<file path="src/rtl/correlation_accumulator.sv">
// Early/prompt/late I/Q integrator with a shared-squarer I^2+Q^2 back end.
// Define ACC_SATURATE_EN for symmetric saturating accumulators and acc_overflow.
module correlation_accumulator #(
  parameter int IN_WIDTH   = 4,
  parameter int ACC_WIDTH  = 16,
  parameter int ACC_LENGTH = 16368,
  parameter int I2Q2_WIDTH = 2 * ACC_WIDTH
) (
  input  logic                  clk,
  input  logic                  global_reset_n,
  input  logic                  frame_start,
  input  logic                  sample_valid,
  input  logic [IN_WIDTH-1:0]   early_i,
  input  logic [IN_WIDTH-1:0]   early_q,
  input  logic [IN_WIDTH-1:0]   prompt_i,
  input  logic [IN_WIDTH-1:0]   prompt_q,
  input  logic [IN_WIDTH-1:0]   late_i,
  input  logic [IN_WIDTH-1:0]   late_q,
  output logic                  accumulation_complete,
  output logic                  i2q2_valid,
  output logic [I2Q2_WIDTH-1:0] i2q2_early,
  output logic [I2Q2_WIDTH-1:0] i2q2_prompt,
  output logic [I2Q2_WIDTH-1:0] i2q2_late,
  output logic                  acc_overflow
);

  localparam int CW = $clog2(ACC_LENGTH + 1);
  localparam logic [CW-1:0] LAST = CW'(ACC_LENGTH);

`ifdef ACC_SATURATE_EN
  localparam logic signed [ACC_WIDTH:0] SAT_MAX =
    {2'b00, {(ACC_WIDTH-1){1'b1}}};
  localparam logic signed [ACC_WIDTH:0] SAT_MIN = -SAT_MAX;
`endif

  typedef enum logic {A_IDLE, A_ACCUM} acc_state_e;
  typedef enum logic [2:0] {
    S_IDLE, S_SQ0, S_SQ1, S_SQ2, S_SQ3, S_SQ4, S_SQ5, S_DONE
  } sq_state_e;

  // Returns {saturated, new accumulator value}.
  function automatic logic [ACC_WIDTH:0] add_op(
    input logic signed [ACC_WIDTH-1:0] a,
    input logic signed [IN_WIDTH-1:0]  p
  );
`ifdef ACC_SATURATE_EN
    logic signed [ACC_WIDTH:0] s;
    s = $signed({a[ACC_WIDTH-1], a}) + (ACC_WIDTH+1)'(p);
    if (s > SAT_MAX)
      return {1'b1, SAT_MAX[ACC_WIDTH-1:0]};
    else if (s < SAT_MIN)
      return {1'b1, SAT_MIN[ACC_WIDTH-1:0]};
    else
      return {1'b0, s[ACC_WIDTH-1:0]};
`else
    logic signed [ACC_WIDTH-1:0] w;
    w = a + ACC_WIDTH'(p);
    return {1'b0, w};
`endif
  endfunction

  acc_state_e acc_state_q, acc_state_d;
  sq_state_e  sq_state_q, sq_state_d;

  logic signed [IN_WIDTH-1:0]  prod [6];
  logic signed [ACC_WIDTH-1:0] acc_q [6];
  logic signed [ACC_WIDTH-1:0] acc_d [6];
  logic signed [ACC_WIDTH-1:0] snap_q [6];
  logic signed [ACC_WIDTH-1:0] snap_d [6];
  logic [5:0]    lane_ovf;
  logic [CW-1:0] cnt_q, cnt_d;
  logic sticky_q, sticky_d;
  logic snap_ovf_q, snap_ovf_d;
  logic complete_q, complete_d;

  logic signed [ACC_WIDTH-1:0]   mul_a;
  logic signed [2*ACC_WIDTH-1:0] mul_x;
  logic signed [2*ACC_WIDTH-1:0] sq_full;
  logic [I2Q2_WIDTH-1:0] sq;
  logic [I2Q2_WIDTH-1:0] sum_e_q, sum_e_d;
  logic [I2Q2_WIDTH-1:0] sum_p_q, sum_p_d;
  logic [I2Q2_WIDTH-1:0] sum_l_q, sum_l_d;
  logic [I2Q2_WIDTH-1:0] out_e_q, out_e_d;
  logic [I2Q2_WIDTH-1:0] out_p_q, out_p_d;
  logic [I2Q2_WIDTH-1:0] out_l_q, out_l_d;
  logic valid_q, valid_d;
  logic ovf_q, ovf_d;

  always_comb begin
    prod[0] = early_i;
    prod[1] = early_q;
    prod[2] = prompt_i;
    prod[3] = prompt_q;
    prod[4] = late_i;
    prod[5] = late_q;
  end

  always_comb begin
    acc_state_d = acc_state_q;
    cnt_d       = cnt_q;
    sticky_d    = sticky_q;
    snap_ovf_d  = snap_ovf_q;
    complete_d  = 1'b0;
    lane_ovf    = '0;
    for (int i = 0; i < 6; i++) begin
      acc_d[i]  = acc_q[i];
      snap_d[i] = snap_q[i];
    end
    if (frame_start) begin
      acc_state_d = A_ACCUM;
      cnt_d = sample_valid ? CW'(1) : '0;
      for (int i = 0; i < 6; i++) begin
        if (sample_valid)
          {lane_ovf[i], acc_d[i]} = add_op('0, prod[i]);
        else
          acc_d[i] = '0;
      end
      sticky_d = |lane_ovf;
    end else if (acc_state_q == A_ACCUM && sample_valid) begin
      for (int i = 0; i < 6; i++)
        {lane_ovf[i], acc_d[i]} = add_op(acc_q[i], prod[i]);
      sticky_d = sticky_q | (|lane_ovf);
      cnt_d    = cnt_q + 1'b1;
      if (cnt_d == LAST) begin
        complete_d  = 1'b1;
        acc_state_d = A_IDLE;
        snap_ovf_d  = sticky_d;
        for (int i = 0; i < 6; i++)
          snap_d[i] = acc_d[i];
      end
    end
  end

  always_comb begin
    unique case (sq_state_q)
      S_SQ0:   mul_a = snap_q[0];
      S_SQ1:   mul_a = snap_q[1];
      S_SQ2:   mul_a = snap_q[2];
      S_SQ3:   mul_a = snap_q[3];
      S_SQ4:   mul_a = snap_q[4];
      S_SQ5:   mul_a = snap_q[5];
      default: mul_a = '0;
    endcase
    mul_x   = (2*ACC_WIDTH)'(mul_a);
    sq_full = mul_x * mul_x;
    sq      = I2Q2_WIDTH'($unsigned(sq_full));
  end

  // Results land on the SQ5 edge so i2q2_valid is high during DONE.
  always_comb begin
    sq_state_d = sq_state_q;
    sum_e_d    = sum_e_q;
    sum_p_d    = sum_p_q;
    sum_l_d    = sum_l_q;
    out_e_d    = out_e_q;
    out_p_d    = out_p_q;
    out_l_d    = out_l_q;
    ovf_d      = ovf_q;
    valid_d    = 1'b0;
    unique case (sq_state_q)
      S_IDLE: if (complete_q) sq_state_d = S_SQ0;
      S_SQ0: begin
        sum_e_d    = sq;
        sq_state_d = S_SQ1;
      end
      S_SQ1: begin
        sum_e_d    = sum_e_q + sq;
        sq_state_d = S_SQ2;
      end
      S_SQ2: begin
        sum_p_d    = sq;
        sq_state_d = S_SQ3;
      end
      S_SQ3: begin
        sum_p_d    = sum_p_q + sq;
        sq_state_d = S_SQ4;
      end
      S_SQ4: begin
        sum_l_d    = sq;
        sq_state_d = S_SQ5;
      end
      S_SQ5: begin
        sum_l_d    = sum_l_q + sq;
        out_e_d    = sum_e_q;
        out_p_d    = sum_p_q;
        out_l_d    = sum_l_q + sq;
        ovf_d      = snap_ovf_q;
        valid_d    = 1'b1;
        sq_state_d = S_DONE;
      end
      default: sq_state_d = S_IDLE;
    endcase
  end

  always_ff @(posedge clk or negedge global_reset_n) begin
    if (!global_reset_n) begin
      acc_state_q <= A_IDLE;
      sq_state_q  <= S_IDLE;
      cnt_q       <= '0;
      sticky_q    <= 1'b0;
      snap_ovf_q  <= 1'b0;
      complete_q  <= 1'b0;
      for (int i = 0; i < 6; i++) begin
        acc_q[i]  <= '0;
        snap_q[i] <= '0;
      end
      sum_e_q <= '0;
      sum_p_q <= '0;
      sum_l_q <= '0;
      out_e_q <= '0;
      out_p_q <= '0;
      out_l_q <= '0;
      valid_q <= 1'b0;
      ovf_q   <= 1'b0;
    end else begin
      acc_state_q <= acc_state_d;
      sq_state_q  <= sq_state_d;
      cnt_q       <= cnt_d;
      sticky_q    <= sticky_d;
      snap_ovf_q  <= snap_ovf_d;
      complete_q  <= complete_d;
      for (int i = 0; i < 6; i++) begin
        acc_q[i]  <= acc_d[i];
        snap_q[i] <= snap_d[i];
      end
      sum_e_q <= sum_e_d;
      sum_p_q <= sum_p_d;
      sum_l_q <= sum_l_d;
      out_e_q <= out_e_d;
      out_p_q <= out_p_d;
      out_l_q <= out_l_d;
      valid_q <= valid_d;
      ovf_q   <= ovf_d;
    end
  end

  assign accumulation_complete = complete_q;
  assign i2q2_valid            = valid_q;
  assign i2q2_early            = out_e_q;
  assign i2q2_prompt           = out_p_q;
  assign i2q2_late             = out_l_q;
  assign acc_overflow          = ovf_q;

endmodule

</file>
<file path="config.mk">
export PLATFORM = ihp-sg13g2
export DESIGN_NAME = correlation_accumulator
export DESIGN_NICKNAME = d
export VERILOG_FILES = /design/src/rtl/correlation_accumulator.sv
export SDC_FILE = /design/constraint.sdc
export NUM_CORES = 2
export LEC_CHECK = 0
export BUFFER_PORTS_ARGS = -buffer_cell sg13g2_buf_1
export CAP_MARGIN = 40
export CORE_MARGIN = 20
export CORE_UTILIZATION = 57
export CTS_BUF_LIST = sg13g2_buf_2
export CTS_CLUSTER_DIAMETER = 150
export CTS_CLUSTER_SIZE = 8
export DETAILED_ROUTE_END_ITERATION = 12
export PLACE_DENSITY = 0.75
export SYNTH_ARGS = -nofsm -noshare
export SYNTH_HDL_FRONTEND = slang
export SYNTH_SLANG_ARGS = --single-unit
</file>
<file path="constraint.sdc">
create_clock -name clk -period 13.05 [get_ports clk]
set_input_delay 2.61 -clock clk [delete_from_list [all_inputs] [get_ports clk]]
set_output_delay 2.61 -clock clk [all_outputs]
set_load 0.05 [all_outputs]
</file>
==> qor.csv <==
metric,value,unit
WS Path Type,reg -> reg,
setup bufs post-CTS,0,
Hold Crit Start,i2q2_prompt[17],
post-DP HPWL,142,mm
first-pass GRT wire length,268,mm
skew final,0.121,ns
outcome,"finished, final reports clean",
r2r startpoint,sq_state_q[2],
wl on Metal2,84.6,mm
Initial Util,0.581,
fin crit share,0.678,
largest net degree at the start of global routing,9,
initial antenna violation count,1,
Worst path max stage delay,0.71,ns
GRT overflow,0,
DRT Wirelength,175,mm
PostCTS Resize Cnt,0,
cell area after synthesis,77700,um2
Ports,127,
Skew-Pair Late Insertion Delay,0.66,ns
"Hold Vio Cnt, Final",0,
nets@finish,6103,
ANT cells,0,
final hold slack,0.292,ns
port buffer count,125,
ys flop type,dfrbpq_1,
count of cell types in the netlist,41,
max-cap viol count,0,
gpl congestion,0.534,
Ys Warns,1,
Routed Antenna Nets,0,
vias per inst,7.11,
CP Launch Type,flip-flop,
Clock Pin Slew Worst Setup and Hold Paths,0.14,ns
power per cell area,32.6,nW/um2
r2r setup slk,4.20,ns
Die X,409,um
CTS tree,built,
routed via count,43200,
post-route DRC violation count,0,
die height,409,um
Metal3 WL post-DR,75.0,mm
post-synthesis sequential element count,404,
crit end category,flip-flop,
Worst Path Arrival,9.30,ns
HP Class,reg -> reg,
CP max-delay cell,a221oi_1,
synthesized area per cell,12.5,um2
total die area,167000,um2
DRT iter0 DRCs,3349,
RSZ-0062 raised after global routing,false,
htree depth,3,
GRT Overall Usage,0.131,
multi-input combinational cell area,49000,um2
achievable frequency,0.113,GHz
register area share after synthesis,0.255,
CP startpoint,sq_state_q[2],
wire per inst,28.7,um
vias in the first global route,39900,
fillers,7734,
CTS root buffer,buf_2,
Total Neg Setup Slack,0,ns
Leakage,3920,nW
Max clock buf depth,3,
Placeable Area,134000,um2
Max Slew Vio Count,0,
Sink Count,404,
max_slew headroom,0.674,
router iterations before antenna repair,5,
Synthesized Nets,6246,
maximum VDD drop,1700,uV
Worst Max-Slew Pin Slew,0.818,ns
P&R area growth vs syn,-3.22,%
layout cell share with drive strength beyond 1,0.0189,
"critical path fanouts, max",8,
Tapcells,0,
TritonCTS Buffers,61,
Syn Inst Count,6218,
Final Setup Violations,0,
WP data required,13.51,ns
Metal4 WL,14.5,mm
register area,19800,um2
max-fanout violation count,0,
Site Rows,96,
hold_buf cts,0,
Final Critical Period,8.85,ns
sequential cells by signal (all words and copies together), names as in the netlist:
register / count
i2q2_prompt: 32
snap_q: 96
acc_state_q: 1
acc_q: 96
accumulation_complete: 1
sq_state_q: 3
sum_p_q: 32
sum_l_q: 32
i2q2_early: 32
i2q2_valid: 1
cnt_q: 14
i2q2_late: 32
sum_e_q: 32
report_power, final:
group / total, W / internal [W] / switching (W)
logic: 0.000325 / 0.000128 / 0.000196
clock network: 0.000399 / 0.000101 / 0.000294
registers: 0.00173 / 0.00169 / 0.0000364
total: 0.00245 / 0.00192 / 0.000527
kinds of logic (layout without fill, tap and decap cells):
logic type / count (synthesis) / in the layout / synth area share
buffers and inverters: 1053 / 915 / 0.115
muxes: 168 / 168 / 0.0408
AOI/OAI and AO/OA: 1741 / 1741 / 0.226
xor gates and xnor gates: 688 / 688 / 0.128
and+or+nand+nor: 2163 / 2163 / 0.235
other: 1 / 1 / 0.0000934
DFF: 404 / 404 / 0.255
cell type report:
type / instances / share of cell area
Clock buffer: 65 / 0.00784
Clock inverter: 3 / 0.000458
Inverter: 194 / 0.0141
Multi-Input combinational cell: 4760 / 0.651
Sequential cell: 404 / 0.263
Tie cell: 1 / 0.0000965
Timing Repair Buffer: 653 / 0.0630
critical path, delay by kind of cell (launching register included):
kind,cells,cell delay (ns)
xor+xnor,10,2.30
buf+inv,5,0.99
flops,1,0.42
compound gates,17,3.27
mux,1,0.15
simple gates,9,1.51
cells in the mapped netlist, types with 10 or more instances:
cell type	number	area share
a22oi_1	189	0.026
a21o_1	136	0.022
nor2_1	547	0.051
nand2_1	665	0.062
or2_1	87	0.010
nand3_1	174	0.020
nor4_1	47	0.0066
nor3_1	170	0.020
xnor2_1	525	0.098
dfrbpq_1	404	0.25
nor2b_1	64	0.0075
buf_4	73	0.014
and4_1	18	0.0034
and2_1	126	0.015
a21oi_1	451	0.053
buf_8	38	0.012
a221oi_1	157	0.029
or4_1	19	0.0035
nor4_2	10	0.0028
inv_1	190	0.013
nand3b_1	27	0.0044
mux2_1	161	0.038
buf_2	141	0.016
buf_1	601	0.056
nand4_1	40	0.0056
a21oi_2	10	0.0019
nand2b_1	89	0.010
and3_1	31	0.0051
xor2_1	163	0.030
o21ai_1	797	0.093
or3_1	27	0.0044
final timing paths:
kind	end	depth (start not counted)
setup / recovery	sum_l_q[30]	42
hold reg to reg	i2q2_prompt[17]	2
max in group asynchronous	i2q2_prompt[10]	10
setup reg to reg	sum_l_q[30]	42
hold / removal	i2q2_prompt[17]	2
min in group asynchronous	acc_q[83]	1
layout by cell type (no fill, tap or decap), drive strengths merged, types with 162 or more instances in the layout:
master	count
xnor2	525
dfrbpq	404
inv	197
nand2	671
nor3	175
o21ai	797
nor2	555
mux2	162
buf	718
nand3	174
a22oi	189
xor2	163
a21oi	461
stage by stage:
step	instances	worst slack, ns	power (W)	area (um2)	util
final	6080	4.20	0.00245	75200	0.562
after global routing	6080	3.55	0.00253	75200	0.562
after CTS	6080	4.41	0.00245	75200	0.562
after detailed placement	6012	4.53	0.00210	74600	0.558
after global placement	6012	4.77	0.00209	74600	0.558
after floorplan	6218	7.08	0.00202	77700	-
per-layer routing:
metal | share of wire | up-vias | track usage
Metal5 | 0.0030 | - | 0
Metal4 | 0.083 | 69 | 0.00804
Metal3 | 0.43 | 2133 | 0.202
Metal2 | 0.48 | 20000 | 0.325
Metal1 | - | 21000 | -
(Power assumes the default switching activity.)
